===== config.mk =====
export PLATFORM = asap7
export DESIGN_NAME = axil_mem_responder
export DESIGN_NICKNAME = d
export VERILOG_FILES = /design/src/rtl/axil_mem_responder.sv
export SDC_FILE = /design/constraint.sdc
export NUM_CORES = 1
export LEC_CHECK = 0
export ABC_CLOCK_PERIOD_IN_PS = 860
export CAP_MARGIN = 20
export CORE_MARGIN = 2.5
export CORE_UTILIZATION = 50
export CORNER = WC
export CTS_BUF_LIST = BUFx16f_ASAP7_75t_R
export DETAILED_ROUTE_END_ITERATION = 10
export DONT_BUFFER_PORTS = 1
export PLACE_DENSITY_LB_ADDON = 0.3
export SLEW_MARGIN = 15
export SYNTH_ARGS = -nofsm -noshare
export SYNTH_HDL_FRONTEND = slang
export SYNTH_SLANG_ARGS = --single-unit

===== constraint.sdc =====
# times in ps, capacitances in fF
create_clock -name clk_i -period 860 [get_ports clk_i]
set_clock_uncertainty 10 [all_clocks]
set_input_delay 43 -clock clk_i [delete_from_list [all_inputs] [get_ports clk_i]]
set_output_delay 43 -clock clk_i [all_outputs]
set_load 0.5 [all_outputs]

===== src/rtl/axil_mem_responder.sv =====
// ============================================================================
// Module   : axil_mem_responder
// Purpose  : AXI4-Lite subordinate that replays one transaction at a time onto
//            a SimpleMemory-style request/response port. Optional address
//            window decode is enabled by defining AXIL_ADDR_CHECK_EN.
// Revision : 1.0 - initial release
// ============================================================================
`default_nettype none

module axil_mem_responder #(
   parameter int          ADDR_W    = 32,
   parameter int          DATA_W    = 32,
   parameter logic [63:0] ADDR_BASE = 64'h0,
   parameter logic [63:0] ADDR_SIZE = 64'd4096
) (
   input  logic                  clk_i,
   input  logic                  rst_i,
   input  logic                  s_awvalid_i,
   output logic                  s_awready_o,
   input  logic [ADDR_W-1:0]     s_awaddr_i,
   input  logic [2:0]            s_awprot_i,
   input  logic                  s_wvalid_i,
   output logic                  s_wready_o,
   input  logic [DATA_W-1:0]     s_wdata_i,
   input  logic [DATA_W/8-1:0]   s_wstrb_i,
   output logic                  s_bvalid_o,
   input  logic                  s_bready_i,
   output logic [1:0]            s_bresp_o,
   input  logic                  s_arvalid_i,
   output logic                  s_arready_o,
   input  logic [ADDR_W-1:0]     s_araddr_i,
   input  logic [2:0]            s_arprot_i,
   output logic                  s_rvalid_o,
   input  logic                  s_rready_i,
   output logic [DATA_W-1:0]     s_rdata_o,
   output logic [1:0]            s_rresp_o,
   output logic                  mem_valid_o,
   input  logic                  mem_ready_i,
   output logic                  mem_we_o,
   output logic [ADDR_W-1:0]     mem_addr_o,
   output logic [DATA_W-1:0]     mem_wdata_o,
   output logic [DATA_W/8-1:0]   mem_wstrb_o,
   input  logic                  mem_rvalid_i,
   input  logic [DATA_W-1:0]     mem_rdata_i,
   input  logic                  mem_err_i
);

   localparam int         c_strb_w     = DATA_W / 8;
   localparam logic [2:0] c_st_idle    = 3'd0;
   localparam logic [2:0] c_st_wr_req  = 3'd1;
   localparam logic [2:0] c_st_wr_wait = 3'd2;
   localparam logic [2:0] c_st_wr_resp = 3'd3;
   localparam logic [2:0] c_st_rd_req  = 3'd4;
   localparam logic [2:0] c_st_rd_wait = 3'd5;
   localparam logic [2:0] c_st_rd_resp = 3'd6;

   logic [2:0]          r_state;
   logic                r_run;
   logic                r_aw_full;
   logic [ADDR_W-1:0]   r_awaddr;
   logic                r_w_full;
   logic [DATA_W-1:0]   r_wdata;
   logic [c_strb_w-1:0] r_wstrb;
   logic                r_ar_full;
   logic [ADDR_W-1:0]   r_araddr;
   logic                r_prio_wr;
   logic [1:0]          r_resp;
   logic [DATA_W-1:0]   r_rdata;

   logic w_aw_acc, w_w_acc, w_ar_acc;
   logic w_wr_pend, w_rd_pend, w_grant_wr, w_grant_rd;
   logic w_wr_ok, w_rd_ok, w_free_wr, w_free_rd;
   logic w_unused_prot;

   assign w_unused_prot = &{1'b0, s_awprot_i, s_arprot_i};

`ifdef AXIL_ADDR_CHECK_EN
   assign w_wr_ok = (64'(r_awaddr) >= ADDR_BASE) && (64'(r_awaddr) < ADDR_BASE + ADDR_SIZE);
   assign w_rd_ok = (64'(r_araddr) >= ADDR_BASE) && (64'(r_araddr) < ADDR_BASE + ADDR_SIZE);
`else
   localparam logic [63:0] c_unused_win = ADDR_BASE + ADDR_SIZE;
   assign w_wr_ok = 1'b1;
   assign w_rd_ok = 1'b1;
`endif

   // Ready flags stay low while in reset and for the first cycle after it.
   assign s_awready_o = r_run & ~r_aw_full;
   assign s_wready_o  = r_run & ~r_w_full;
   assign s_arready_o = r_run & ~r_ar_full;

   assign w_aw_acc = s_awvalid_i & s_awready_o;
   assign w_w_acc  = s_wvalid_i  & s_wready_o;
   assign w_ar_acc = s_arvalid_i & s_arready_o;

   assign w_wr_pend  = r_aw_full & r_w_full;
   assign w_rd_pend  = r_ar_full;
   assign w_grant_wr = (r_state == c_st_idle) & w_wr_pend & (~w_rd_pend | r_prio_wr);
   assign w_grant_rd = (r_state == c_st_idle) & w_rd_pend & ~w_grant_wr;

   // Buffers are released on memory acceptance, or at grant when decode rejects them.
   assign w_free_wr = ((r_state == c_st_wr_req) & mem_ready_i) | (w_grant_wr & ~w_wr_ok);
   assign w_free_rd = ((r_state == c_st_rd_req) & mem_ready_i) | (w_grant_rd & ~w_rd_ok);

   always_ff @(posedge clk_i or posedge rst_i) begin
      if (rst_i) begin
         r_run     <= 1'b0;
         r_aw_full <= 1'b0;
         r_awaddr  <= '0;
         r_w_full  <= 1'b0;
         r_wdata   <= '0;
         r_wstrb   <= '0;
         r_ar_full <= 1'b0;
         r_araddr  <= '0;
      end else begin
         r_run <= 1'b1;
         if (w_aw_acc) begin
            r_aw_full <= 1'b1;
            r_awaddr  <= s_awaddr_i;
         end else if (w_free_wr) begin
            r_aw_full <= 1'b0;
         end
         if (w_w_acc) begin
            r_w_full <= 1'b1;
            r_wdata  <= s_wdata_i;
            r_wstrb  <= s_wstrb_i;
         end else if (w_free_wr) begin
            r_w_full <= 1'b0;
         end
         if (w_ar_acc) begin
            r_ar_full <= 1'b1;
            r_araddr  <= s_araddr_i;
         end else if (w_free_rd) begin
            r_ar_full <= 1'b0;
         end
      end
   end

   always_ff @(posedge clk_i or posedge rst_i) begin
      if (rst_i) begin
         r_state   <= c_st_idle;
         r_prio_wr <= 1'b1;
         r_resp    <= 2'b00;
         r_rdata   <= '0;
      end else begin
         case (r_state)
            c_st_idle: begin
               if (w_grant_wr) begin
                  r_prio_wr <= 1'b0;
                  if (w_wr_ok) begin
                     r_state <= c_st_wr_req;
                  end else begin
                     r_state <= c_st_wr_resp;
                     r_resp  <= 2'b11;
                  end
               end else if (w_grant_rd) begin
                  r_prio_wr <= 1'b1;
                  if (w_rd_ok) begin
                     r_state <= c_st_rd_req;
                  end else begin
                     r_state <= c_st_rd_resp;
                     r_resp  <= 2'b11;
                     r_rdata <= '0;
                  end
               end
            end
            c_st_wr_req:  if (mem_ready_i) r_state <= c_st_wr_wait;
            c_st_wr_wait: begin
               if (mem_rvalid_i) begin
                  r_resp  <= mem_err_i ? 2'b10 : 2'b00;
                  r_state <= c_st_wr_resp;
               end
            end
            c_st_wr_resp: if (s_bready_i) r_state <= c_st_idle;
            c_st_rd_req:  if (mem_ready_i) r_state <= c_st_rd_wait;
            c_st_rd_wait: begin
               if (mem_rvalid_i) begin
                  r_resp  <= mem_err_i ? 2'b10 : 2'b00;
                  r_rdata <= mem_rdata_i;
                  r_state <= c_st_rd_resp;
               end
            end
            c_st_rd_resp: if (s_rready_i) r_state <= c_st_idle;
            default:      r_state <= c_st_idle;
         endcase
      end
   end

   assign s_bvalid_o = (r_state == c_st_wr_resp);
   assign s_bresp_o  = r_resp;
   assign s_rvalid_o = (r_state == c_st_rd_resp);
   assign s_rresp_o  = r_resp;
   assign s_rdata_o  = r_rdata;

   // Request payload comes straight from the held buffers, zero outside request states.
   assign mem_valid_o = (r_state == c_st_wr_req) | (r_state == c_st_rd_req);
   assign mem_we_o    = (r_state == c_st_wr_req);
   assign mem_addr_o  = (r_state == c_st_wr_req) ? r_awaddr :
                        (r_state == c_st_rd_req) ? r_araddr : '0;
   assign mem_wdata_o = (r_state == c_st_wr_req) ? r_wdata : '0;
   assign mem_wstrb_o = (r_state == c_st_wr_req) ? r_wstrb : '0;

endmodule

`default_nettype wire


After elaboration in Yosys (flattened, before gate mapping)
Cells that the tools add are included.
Widths: inputs -> output; s select.
{ "totals": {"out_inout_bits": 111, "regBits": 142, "input_bits": 148} }
{ "classes": {"muxes": 21, "reduce_logical": 10, "eq_ne": 13, "bitwise_logic": 19} }
{ "op_table": {"columns": ["op", "n"], "rows": [
  ["$mux 32", 3],
  ["$mux 3", 8],
  ["$pmux 3 s7", 1],
  ["$and 1x1->1", 13],
  ["$eq 3x3->1 const B", 3],
  ["$ne 2x2->1 const B", 4],
  ["$reduce_bool 2->1", 4],
  ["$mux 1", 7],
  ["$reduce_and 7->1", 1],
  ["$eq 3x2->1 const B", 2],
  ["$reduce_and 2->1", 3],
  ["$mux 4", 1],
  ["$ne 2x1->1 const B", 2],
  ["$not 1->1", 4],
  ["$eq 3x1->1 const B", 1],
  ["$logic_not 3->1", 1],
  ["$ne 3x3->1 const B", 1],
  ["$mux 2", 1],
  ["$or 1x1->1", 2],
  ["$reduce_or 2->1", 1]
]} }

Depth between registers and ports, before layout
Gate-level depths: netlist of run 1.
{ "logic_depth": {"depth_word": 8, "mapped_depth": 7} }

Worst setup path after synthesis of run 1
No wires, ideal clock.
{ "synth_path": {"kind": "register -> register", "from": "register r_state[2]", "to": "register r_rdata[19], in the netlist s_rdata_o[19]", "required_time_ps": 815.9, "period_less_slack_ps": 367.0, "path_stages_with_launch": 7, "n_path_buf": 3, "arrival_ps": 322.9, "slack_ps": 493.0, "setup_ps": 34.1, "path_cell_list": "DFFASRHQNx1 > BUFx12f > OR4x1 > BUFx3 > BUFx6f > NAND2x1 > OA21x2"} }
{ "synth_via": {"elab_chain_cells": 2} }
{ "synth_lines": {"columns": ["element", "line_no", "text"], "rows": [
  ["start: declaration", "57", "logic [2:0] r_state;"],
  ["start signal: assignment", "140", "r_state <= c_st_idle;"],
  ["start signal: assignment", "150", "r_state <= c_st_wr_req;"],
  ["start signal: assignment", "152", "r_state <= c_st_wr_resp;"],
  ["$eq 3x3->1", "145", "case (r_state)"],
  ["$reduce_and 2->1 (no line)", null, null],
  ["end signal: assignment", "178", "r_rdata <= mem_rdata_i;"],
  ["end: declaration", "68", "logic [DATA_W-1:0] r_rdata;"]
]} }
No other way between the ends.
A chain may end at the register's enable or synchronous reset.

Worst setup path in the final report of run 1
{ "layout_path": {"from": "register r_state[1]", "to": "output mem_addr_o[29]"} }
{ "layout_via": {"elab_chain_cells": 3} }
{ "layout_lines": {"columns": ["element", "line_no", "text"], "rows": [
  ["$eq 3x3->1", "198", "(r_state == c_st_rd_req) ? r_araddr : '0;"],
  ["$mux 32", "198", null],
  ["$mux 32 *", "197", "assign mem_addr_o = (r_state == c_st_wr_req) ? r_awaddr :"],
  ["end: declaration", "40", "output logic [ADDR_W-1:0] mem_addr_o,"]
]} }
Every way passes the cells marked *; elsewhere a longest branch is shown, timed or not.

==> key figures, run 1 <==
Setup path
  • Peak per-stage delay on the critical path: 143 ps
  • Sort of element at the end of the critical path: output port
  • Path type of the worst setup path: reg -> out
  • Flop2flop setup slack: 251 ps
  • Critical Path RT: 807 ps
  • CP Cell Sequence: INVx1 -> OR3x1 -> BUFx3 -> OAI22x1
  • Max FO, Critical Path: 30
  • Crit start category: flip-flop
  • Crit path depth: 4
  • Worst-case reg-to-reg path depth: 6
  • Buffers and inverters on the worst path: 2
  • Cell with the biggest individual delay on the critical path: DFFASRHQNx1_ASAP7_75t_R
  • FF-to-FF End: s_rdata_o[4]$_DFFE_PP0P_
  • Worst reg2reg path startpoint: r_state[1]$_DFFE_PP0P_
  • Top cell family by delay on the critical path: buffers and inverters
  • Signal arrival time at the worst endpoint: 571 ps
  • Critical path endpoint: mem_addr_o[29]
  • CP Launch Point: r_state[1]$_DFFE_PP0P_

Timing
  • Unrepaired setup endpoints after global routing: false
  • Max-slew violations: 0
  • Number of endpoints failing setup at the final stage: 0
  • Final period demand of the worst path: 624 ps
  • Worst slew margin: 18.9%
  • Final-report hold violation count: 0
  • Fin crit share: 72.6%
  • Fmax achieved: 1600 MHz
  • Total Negative Setup Slacks: 0 ps
  • Worst slew pin tran: 259 ps

Flow run
  • Max capacitance violation total: 0

Floorplan
  • CORE AREA: 192 sq um
  • Die width: 19.0 um
  • Effective utilization at floorplan: 51.0%
  • Height of the die: 19.0 um
  • Number of top-level design ports: 259
  • Placement Rows: 51
  • Die Area: 360 sq um

Logic synthesis
  • Cell area after synthesis: 97.8 sq um
  • Flop and latch count out of synthesis: 141
  • Synthesis Warnings: 1
  • Average cell area after synthesis: 0.160 sq um
  • Synthesized netlist cell count: 613
  • Number of distinct library cell variants in the gate-level netlist after synthesis: 31
  • Sequential share of the synthesized area: 54.6%

Layout
  • Antenna Diode Count: 0
  • Post-layout nets: 1157
  • Synthesis-to-finish area growth: 32.7%
  • Ratio of cells with drive above 1 in the final layout: 45.2%
  • Final cell count without fillers: 1123

Power
  • Internal Power: 0.584 mW
  • Power density normalized to cell area: 6680 nW/um^2
  • Seq pwr share: 38.6%
  • P_sw: 0.281 mW
  • Combinational power share: 40.9%
  • Share of total power in the clock network: 20.5%
  • Leakage dissipation: 1240 nW
  • Switching part of the total: 32.5%
  • Maximum VDD drop: 2.00 mV

Place
  • Placer Congestion: 0.543
  • Count of input and output buffers: 0
  • Placed wire-length estimate after detailed placement: 1830 um
  • Placed cell count: 820

Drt
  • DR top layer: M5
  • DR DRC count: 0
  • Count of routing violations after the opening detailed-route iteration: 236
  • First-pass DRT Iterations: 4
  • Via density per instance: 6.62
  • Total M4 wirelength after detailed routing: 423 um
  • Post-route antenna net violation count: 0
  • Routed length on M3: 1240 um
  • Post-detailed-route wirelength per cell: 2.38 um
  • Wire length on M2: 808 um
  • Total detailed-routing wirelength: 2670 um
  • Via count: 7435

GRT
  • Sum of overflow across all layers after global routing: 0
  • Vias in the first global route: 6485
  • Total routing usage reported by global routing: 8.43%
  • Global-route wire length before repair: 3840 um
  • Largest net degree at the start of global routing: 77

CTS
  • Root Buffer: BUFx16f_ASAP7_75t_R
  • Number of buffers inserted by post-CTS setup repair: 0
  • Clock slew seen by the registers of the worst setup and hold paths: 17 ps
  • Clock buffers created by TritonCTS: 17
  • Number of gates resized after cts: 0
  • Clock tree sinks: 141
  • Clk Latency, worst-skew pair: 82 ps
  • CTS tree: built
  • Maximum level of the CTS H-tree: 4
  • CTS max path bufs: 2

Run status
  • Outcome: complete, no violations

Hold path
  • Worst hold path type: in -> async
==> repair_timing <==
item                                    in CTS  in global routing
hold endpoints to repair                   211                125
hold buffers                               172                100
endpoints found under the setup margin       0                  0
==> cell usage in the layout (no fill, tap or decap), types with 2 or more instances in the layout <==
master,Yosys,final
INVx5_ASAP7_75t_R,1,4
INVx2_ASAP7_75t_R,1,6
OR4x1_ASAP7_75t_R,2,2
BUFx16f_ASAP7_75t_R,0,17
AND2x4_ASAP7_75t_R,3,3
TIELOx1_ASAP7_75t_R,1,2
BUFx5_ASAP7_75t_R,0,3
AND2x2_ASAP7_75t_R,3,3
OA21x2_ASAP7_75t_R,133,133
AND5x1_ASAP7_75t_R,2,2
NAND2x1_ASAP7_75t_R,138,138
NOR2x1_ASAP7_75t_R,37,37
TIEHIx1_ASAP7_75t_R,1,142
NAND2x2_ASAP7_75t_R,3,3
INVx1_ASAP7_75t_R,42,42
BUFx3_ASAP7_75t_R,12,2
OR3x1_ASAP7_75t_R,6,6
OAI21x1_ASAP7_75t_R,2,2
AND3x1_ASAP7_75t_R,4,4
BUFx2_ASAP7_75t_R,23,275
AO21x1_ASAP7_75t_R,7,7
OAI22x1_ASAP7_75t_R,33,33
INVx3_ASAP7_75t_R,0,5
DFFASRHQNx1_ASAP7_75t_R,141,141
==> power groups by stage <==
| stage | combinational [mW] | clock [mW] | sequential [mW] |
|---|---|---|---|
| CTS | 0.321 | 0.179 | 0.333 |
| floorplan | 0.250 | 0 | 0.324 |
| global route | 0.373 | 0.185 | 0.339 |
| finish | 0.354 | 0.178 | 0.334 |
| global placement | 0.263 | 0 | 0.333 |
| detailed placement | 0.267 | 0 | 0.334 |
==> stage by stage <==
stage	setup WS [ps]	area (sq um)	power, mW	util [%]	hold slack (ps)
2_1_floorplan	377	104	0.574	-	47.8
3_3_place_gp	318	104	0.596	54.0	48.0
3_5_place_dp	308	104	0.602	54.0	48.2
4_1_cts	238	122	0.833	63.8	-39.5
5_1_grt	208	130	0.897	67.6	3.02
6_report	236	130	0.866	67.6	0.118
==> registers in the layout, summed over array words and instances (netlist names) <==
name,count
r_wstrb,4
r_prio_wr,1
r_awaddr,32
r_araddr,32
r_aw_full,1
s_bresp_o,1
r_state,3
r_run,1
s_rdata_o,32
r_ar_full,1
r_wdata,32
r_w_full,1
==> worst register-to-register path, delay by kind of cell (launching register included) <==
family          cells  stage delay (ps)
compound gates      1               39
simple gates        2              193
buf+inv             3              191
flops               1              141
==> routing by layer <==
layer	track usage, %	up-vias
M1	-	2641
M2	16.0	4001
M3	15.4	639
M4	5.79	154
M5	4.91	0
M6	0	0
M7	0	-
==> worst min-delay path by stage <==
stage / slack (ps) / to / depth (start not counted)
after floorplan: 48 / s_rdata_o[0]$_DFFE_PP0P_ / 1
after global placement: 48 / s_rdata_o[14]$_DFFE_PP0P_ / 1
after detailed placement: 48 / s_rdata_o[22]$_DFFE_PP0P_ / 1
after CTS: -40 / r_wdata[22]$_DFFE_PP0P_ / 1
after global routing: 3 / s_rdata_o[25]$_DFFE_PP0P_ / 2
final: 0.1 / s_rdata_o[25]$_DFFE_PP0P_ / 2
==> area by class of cell <==
cell class	instances	area, sq um
fillers	849	62.1
flip-flops and latches	141	53.5
multi-input cells	380	37.8
repair buffers	281	20.7
tie cells	144	6.30
clock buffers	17	5.45
well taps	102	2.97
inverters	44	2.06
clock inverters	14	0.991
==> Yosys cell counts <==
cell type | instances | share of area (%)
AND2x2_ASAP7_75t_R | 3 | 0.27
AND2x4_ASAP7_75t_R | 3 | 0.45
AND3x1_ASAP7_75t_R | 4 | 0.36
AND4x2_ASAP7_75t_R | 1 | 0.12
AND5x1_ASAP7_75t_R | 2 | 0.24
AO21x1_ASAP7_75t_R | 7 | 0.63
AO21x2_ASAP7_75t_R | 1 | 0.10
BUFx12f_ASAP7_75t_R | 2 | 0.54
BUFx2_ASAP7_75t_R | 23 | 1.7
BUFx3_ASAP7_75t_R | 12 | 1.1
BUFx4f_ASAP7_75t_R | 4 | 0.48
BUFx6f_ASAP7_75t_R | 5 | 0.75
DFFASRHQNx1_ASAP7_75t_R | 141 | 55
INVx1_ASAP7_75t_R | 42 | 1.9
INVx2_ASAP7_75t_R | 1 | 0.060
INVx5_ASAP7_75t_R | 1 | 0.10
NAND2x1_ASAP7_75t_R | 138 | 12
NAND2x2_ASAP7_75t_R | 3 | 0.45
NAND3x1_ASAP7_75t_R | 1 | 0.16
NOR2x1_ASAP7_75t_R | 37 | 3.3
OA211x2_ASAP7_75t_R | 1 | 0.12
OA21x2_ASAP7_75t_R | 133 | 14
OA22x2_ASAP7_75t_R | 1 | 0.15
OAI21x1_ASAP7_75t_R | 2 | 0.24
OAI22x1_ASAP7_75t_R | 33 | 4.9
OR2x2_ASAP7_75t_R | 1 | 0.089
OR2x4_ASAP7_75t_R | 1 | 0.12
OR3x1_ASAP7_75t_R | 6 | 0.54
OR4x1_ASAP7_75t_R | 2 | 0.21
TIEHIx1_ASAP7_75t_R | 1 | 0.045
TIELOx1_ASAP7_75t_R | 1 | 0.045
==> cells by family after synthesis <==
family,after synthesis,share of synthesized area (%)
buf+inv,90,6.59
simple gates,202,18.6
compound gates,178,20.0
other cells,2,0.0894
flops,141,54.6
Note: power is estimated with default switching activity, not from simulation.
==> run 2, diff against run 1 <==
Settings changed: ABC_CLOCK_PERIOD_IN_PS 860 to 590.
Clock period 860 ps to 590 ps, I/O delays scaled along.
==> run 2 against run 1 <==
Final cell count grew 10%. Critical path type unchanged. Power grew 49%. Largest power group unchanged. Worst setup slack lost 190 ps. First-iteration DRC count shrank 6.4%. Wire length grew 8.4%.
==> key figures, run 2 (synthesis results as in run 1) <==
Timing
  • Total Negative Setup Slacks: 0 ps (unchanged)
  • Max-slew violations: 0 (unchanged)
  • Final period demand of the worst path: 540 ps
  • Worst slew pin tran: 238 ps (-21.1 ps)
  • Unrepaired setup endpoints after global routing: false
  • Fmax achieved: 1850 MHz
  • Number of endpoints failing setup at the final stage: 0 (unchanged)
  • Fin crit share: 91.5%
  • Worst slew margin: 25.5% (+6.6 points)
  • Final-report hold violation count: 0 (unchanged)

CTS
  • Clk Latency, worst-skew pair: 82 ps (about the same)
  • Clock buffers created by TritonCTS: 17 (unchanged)
  • Root Buffer: BUFx16f_ASAP7_75t_R
  • Clock tree sinks: 141 (unchanged)
  • CTS max path bufs: 2 (unchanged)
  • CTS tree: built
  • Maximum level of the CTS H-tree: 4 (unchanged)
  • Number of buffers inserted by post-CTS setup repair: 0 (unchanged)
  • Clock slew seen by the registers of the worst setup and hold paths: 17 ps (about the same)

Drt
  • Post-detailed-route wirelength per cell: 2.34 um (-1.5%)
  • Count of routing violations after the opening detailed-route iteration: 221 (-6.4%)
  • First-pass DRT Iterations: 4 (unchanged)
  • Total detailed-routing wirelength: 2890 um (+8.4%)
  • DR DRC count: 0 (unchanged)
  • Via count: 7984 (+7.4%)
  • Post-route antenna net violation count: 0 (unchanged)
  • Via density per instance: 6.46 (-2.4%)

Floorplan
  • Height of the die: 19.0 um (unchanged)
  • Placement Rows: 51 (unchanged)
  • CORE AREA: 192 sq um (unchanged)
  • Effective utilization at floorplan: 51.0% (unchanged)
  • Number of top-level design ports: 259 (unchanged)
  • Die width: 19.0 um (unchanged)
  • Die Area: 360 sq um (unchanged)

Layout
  • FILL cells: 763 (-10%)
  • Most common library cell in the layout ignoring fill and taps: BUFx2_ASAP7_75t_R
  • Synthesis-to-finish area growth: 42.1%
  • Ratio of cells with drive above 1 in the final layout: 50.7% (+5.5 points)
  • Antenna Diode Count: 0 (unchanged)
  • Post-route cell area: 139 sq um (+7.1%)
  • Most frequent cells in the layout: BUFx2_ASAP7_75t_R (382), TIEHIx1_ASAP7_75t_R (142), DFFASRHQNx1_ASAP7_75t_R (141)
  • Post-layout nets: 1269 (+9.7%)

Setup path
  • Peak per-stage delay on the critical path: 141 ps (-2 ps)
  • Critical Path RT: 551 ps (-257 ps)
  • Sort of element at the end of the critical path: output port
  • Crit start category: flip-flop
  • Path type of the worst setup path: reg -> out
  • Max FO, Critical Path: 34 (+13%)
  • Signal arrival time at the worst endpoint: 500 ps (-71 ps)
  • CP Cell Sequence: INVx1 -> OR3x1 -> BUFx5 -> OAI22x1
  • Cell with the biggest individual delay on the critical path: DFFASRHQNx1_ASAP7_75t_R

Power
  • Leakage dissipation: 1370 nW (+11%)
  • Switching part of the total: 33.0% (+0.47 points)
  • P_sw: 0.426 mW (+51%)
  • Maximum VDD drop: 3.41 mV (+71%)
  • Power density normalized to cell area: 9300 nW/um^2 (+39%)
  • Seq pwr share: 37.6% (-1.0 points)
  • Share of total power in the clock network: 20.7% (+0.2 points)
  • Combinational power share: 41.6% (+0.7 points)
  • Internal Power: 0.865 mW (+48%)

Hold path
  • Worst hold path type: in -> reg

Place
  • Placed wire-length estimate after detailed placement: 1820 um (-0.44%)
  • Count of input and output buffers: 0 (unchanged)
  • Placement-stage cell area: 104 sq um (+0.48%)
  • Placer Congestion: 0.548 (+0.90%)

GRT
  • Largest net degree at the start of global routing: 82 (+6.5%)
  • Global-route wire length before repair: 3780 um (-1.5%)
  • Sum of overflow across all layers after global routing: 0 (unchanged)
  • Total routing usage reported by global routing: 8.27% (-0.17 points)
  • Vias in the first global route: 6506 (+0.32%)

Flow run
  • Max capacitance violation total: 0 (unchanged)

Run status
  • Outcome: complete, no violations
## run 2: cell types whose count changed in the layout (fill, tap and decap cells not counted), sizes merged
cell  delta
INV      +1
BUF    +112
## run 2: layer usage
metal / vias to the layer above / wire length (um) / global-route usage, %
M1: 2866 / - / -
M2: 4193 / 833 / 15.9
M3: 756 / 1370 / 14.9
M4: 165 / 466 / 5.80
M5: 2 / 225 / 4.63
M6: 2 / 0 / 0
M7: - / 0 / 0
## run 2: cell type report
| class | instances | area [sq um] | share of cell area [%] |
|---|---|---|---|
| clock buffers | 17 | 5.45 | 3.92 |
| clock inverters | 15 | 1.24 | 0.892 |
| inverters | 44 | 2.06 | 1.48 |
| multi-input cells | 380 | 37.8 | 27.2 |
| flip-flops and latches | 141 | 53.5 | 38.5 |
| well taps | 102 | 2.97 | 2.14 |
| tie cells | 144 | 6.30 | 4.53 |
| repair buffers | 393 | 29.7 | 21.3 |
## run 2: power by group through the flow
stage          clock network (mW)  registers [mW]  logic, mW
4_1_cts                     0.269           0.483      0.470
3_5_place_dp                    0           0.486      0.391
3_3_place_gp                    0           0.482      0.387
6_report                    0.268           0.486      0.538
2_1_floorplan                   0           0.472      0.365
5_1_grt                     0.277           0.492      0.563
## run 2: what timing repair did
action,CTS,global route
hold endpoints to repair,215,169
gates resized for setup,0,0
hold buffers,172,207
## run 2: final timing paths
kind                                        startpoint                         to  slack (ps)  cells after the start
worst max-delay path            r_state[0]$_DFFE_PP0P_             mem_addr_o[30]          50                      4
worst min-delay path                     s_araddr_i[1]    r_araddr[1]$_DFFE_PP0P_           2                      3
worst max register to register  r_state[0]$_DFFE_PP0P_      r_ar_full$_DFFE_PP0P_          64                      8
max in group asynchronous                        rst_i    r_wdata[15]$_DFFE_PP0P_         312                      8
worst min register to register   r_aw_full$_DFFE_PP0P_      r_aw_full$_DFFE_PP0P_          80                      1
min in group asynchronous                        rst_i  s_rdata_o[25]$_DFFE_PP0P_          25                      5
## run 2: through the flow
stage          utilization [%]  hold slack (ps)  worst slack [ps]  power [mW]  std cells
2_1_floorplan                -             34.3               121       0.837        755
6_report                  72.4             1.55              50.1        1.29       1236
5_1_grt                   72.4            -1.54              29.4        1.33       1236
4_1_cts                   64.2            -53.7              52.8        1.22       1027
3_5_place_dp              54.2             34.7               123       0.877        823
3_3_place_gp              54.2             34.5               119       0.869        823
## run 2: worst max-delay path: cells and delay by family, from the launching register on
family	cells	cell delay (ps)
AOI/OAI and AO/OA	1	51
DFF	1	141
buffers and inverters	2	141
and+or+nand+nor	1	58
==> run 3, diff against run 2 <==
Settings changed: RECOVER_POWER set to 100.
==> run 3 against run 2 <==
Critical endpoint is now mem_valid_o. Clock power about the same. Critical path type unchanged. Final cell count unchanged. Combinational power decreased by 0.7%. Utilization decreased by 0.49 points. Power decreased by 0.24%. Sequential power about the same.
==> key figures, run 3 (synthesis results as in run 1) <==
Timing
  • Total Negative Setup Slacks: 0 ps (unchanged)
  • Worst slew pin tran: 305 ps (+66.9 ps)
  • Fin crit share: 91.2% (-0.29 points)
  • Final period demand of the worst path: 538 ps (-1.69 ps)
  • Worst slew margin: 4.64% (-21 points)
  • Fmax achieved: 1860 MHz (+0.31%)
  • Final Hold Slack: 1.09 ps (-0.461 ps)
  • Final-report hold violation count: 0 (unchanged)
  • Max-slew violations: 0 (unchanged)
  • Unrepaired setup endpoints after global routing: false
  • Number of endpoints failing setup at the final stage: 0 (unchanged)

Setup path
  • Sort of element at the end of the critical path: output port
  • Worst-case reg-to-reg path depth: 5 (-3)
  • FF-to-FF End: s_rdata_o[8]$_DFFE_PP0P_
  • Signal arrival time at the worst endpoint: 499 ps (-2 ps)
  • Critical Path RT: 551 ps (about the same)
  • Flop2flop setup slack: 56 ps (-8 ps)
  • Path type of the worst setup path: reg -> out
  • Worst reg2reg path startpoint: r_state[2]$_DFFE_PP0P_
  • Crit start category: flip-flop
  • Max FO, Critical Path: 34 (unchanged)

Hold path
  • Cell depth of the worst min-delay path: 3 (unchanged)
  • Worst hold path type: in -> reg
  • Beginning of the worst hold path: s_wdata_i[21]
  • Min-Delay Endpoint: r_wdata[21]$_DFFE_PP0P_

GRT
  • Global-route wire length before repair: 3780 um (unchanged)
  • Largest net degree at the start of global routing: 82 (unchanged)
  • Most crowded layer after global routing: M2
  • M3 global-route usage: 14.9% (unchanged)
  • Sum of overflow across all layers after global routing: 0 (unchanged)
  • Grt M2 use: 15.9% (unchanged)
  • Total routing usage reported by global routing: 8.27% (unchanged)
  • Vias in the first global route: 6506 (unchanged)
  • M4 Use GR: 5.80% (unchanged)

Drt
  • Post-route antenna net violation count: 0 (unchanged)
  • Via density per instance: 6.48 (+0.39%)
  • Total detailed-routing wirelength: 2890 um (about the same)
  • DR DRC count: 0 (unchanged)
  • Total M4 wirelength after detailed routing: 465 um (-0.21%)
  • Routed length on M3: 1360 um (-0.44%)
  • First-pass DRT Iterations: 4 (unchanged)
  • Via count: 8015 (+0.39%)
  • Wire length on M2: 837 um (+0.48%)
  • Count of routing violations after the opening detailed-route iteration: 197 (-11%)
  • Post-detailed-route wirelength per cell: 2.34 um (about the same)

CTS
  • Root Buffer: BUFx16f_ASAP7_75t_R
  • CTS tree: built
  • Clk Latency, worst-skew pair: 82 ps (about the same)
  • Number of buffers inserted by post-CTS setup repair: 0 (unchanged)
  • Clock slew seen by the registers of the worst setup and hold paths: 17 ps (about the same)
  • Clock tree sinks: 141 (unchanged)
  • Maximum level of the CTS H-tree: 4 (unchanged)
  • Clock buffers created by TritonCTS: 17 (unchanged)
  • CTS max path bufs: 2 (unchanged)

Flow run
  • Max capacitance violation total: 0 (unchanged)

Floorplan
  • Die width: 19.0 um (unchanged)
  • Die Area: 360 sq um (unchanged)
  • CORE AREA: 192 sq um (unchanged)
  • Height of the die: 19.0 um (unchanged)
  • Placement Rows: 51 (unchanged)
  • Number of top-level design ports: 259 (unchanged)
  • Effective utilization at floorplan: 51.0% (unchanged)

Place
  • Count of input and output buffers: 0 (unchanged)
  • Placed wire-length estimate after detailed placement: 1820 um (unchanged)
  • Placer Congestion: 0.548 (unchanged)

Power
  • Power density normalized to cell area: 9340 nW/um^2 (+0.43%)
  • Leakage dissipation: 1340 nW (-1.8%)
  • Maximum VDD drop: 3.40 mV (-0.12%)

Layout
  • Antenna Diode Count: 0 (unchanged)
  • Most common library cell in the layout ignoring fill and taps: BUFx2_ASAP7_75t_R
  • Synthesis-to-finish area growth: 41.1%
  • Ratio of cells with drive above 1 in the final layout: 50.4% (-0.26 points)
  • Post-layout nets: 1269 (unchanged)
  • Most frequent cells in the layout: BUFx2_ASAP7_75t_R (389), TIEHIx1_ASAP7_75t_R (142), DFFASRHQNx1_ASAP7_75t_R (141)

Run status
  • Outcome: complete, no violations
-- run 3: cell types whose count changed in the layout (fill, tap and decap cells not counted) --
cell / delta
NAND2x2_ASAP7_75t_R: -2
BUFx2_ASAP7_75t_R: +7
INVx2_ASAP7_75t_R: -1
BUFx5_ASAP7_75t_R: -2
INVx1_ASAP7_75t_R: +1
BUFx16f_ASAP7_75t_R: -2
NAND2x1_ASAP7_75t_R: +2
BUFx6f_ASAP7_75t_R: -3
-- run 3: final cells by class --
type | count | area (sq um)
multi-input combinational | 380 | 37.7
fill | 774 | 53.8
clock inverter | 15 | 1.24
clock buffer | 17 | 5.45
sequential | 141 | 53.5
timing repair buffer | 393 | 28.9
tie | 144 | 6.30
inverter | 44 | 2.04
tap | 102 | 2.97
-- run 3: what timing repair did --
action,CTS,global route
gates resized for setup,0,0
endpoints found under the hold margin,215,169
hold buffers,172,207
-- run 3: critical path, stage by stage (launching register included) --
cell and delay [ps]:
DFFASRHQNx1_ASAP7_75t_R 141, INVx1_ASAP7_75t_R 72, OR3x1_ASAP7_75t_R 58, BUFx5_ASAP7_75t_R 68, NAND2x1_ASAP7_75t_R 48
-- run 3: per-stage QoR --
stage	power (mW)	util (%)	cell area, sq um	setup slack, ps	instances
detailed placement	0.877	54.2	104	123	823
CTS	1.22	64.2	123	52.8	1027
floorplan	0.837	-	104	121	755
finish	1.29	71.9	138	51.8	1236
global route	1.33	71.9	138	31.0	1236
global placement	0.869	54.2	104	119	823
-- run 3: per-layer routing --
metal,vias up,part of all wire [%]
M1,2866,-
M2,4210,29
M3,753,47
M4,182,16
M5,2,7.9
M6,2,0
M7,-,0
-- run 3: how the worst max path moves through the flow --
stage	slack (ps)	end	from
finish	52	mem_valid_o	r_state[0]$_DFFE_PP0P_
global route	31	mem_addr_o[30]	r_state[0]$_DFFE_PP0P_
CTS	53	mem_addr_o[30]	r_state[0]$_DFFE_PP0P_
detailed placement	123	r_ar_full$_DFFE_PP0P_	r_state[0]$_DFFE_PP0P_
global placement	119	r_ar_full$_DFFE_PP0P_	r_state[0]$_DFFE_PP0P_
floorplan	121	r_prio_wr$_DFFE_PP1P_	rst_i
-- run 3: power by group --
part           switching, mW  internal [mW]  leakage, nW  total [mW]
logic                  0.224          0.310          825       0.534
clock network          0.105          0.163          140       0.268
registers             0.0960          0.390          380       0.487
total                  0.425          0.863         1340        1.29
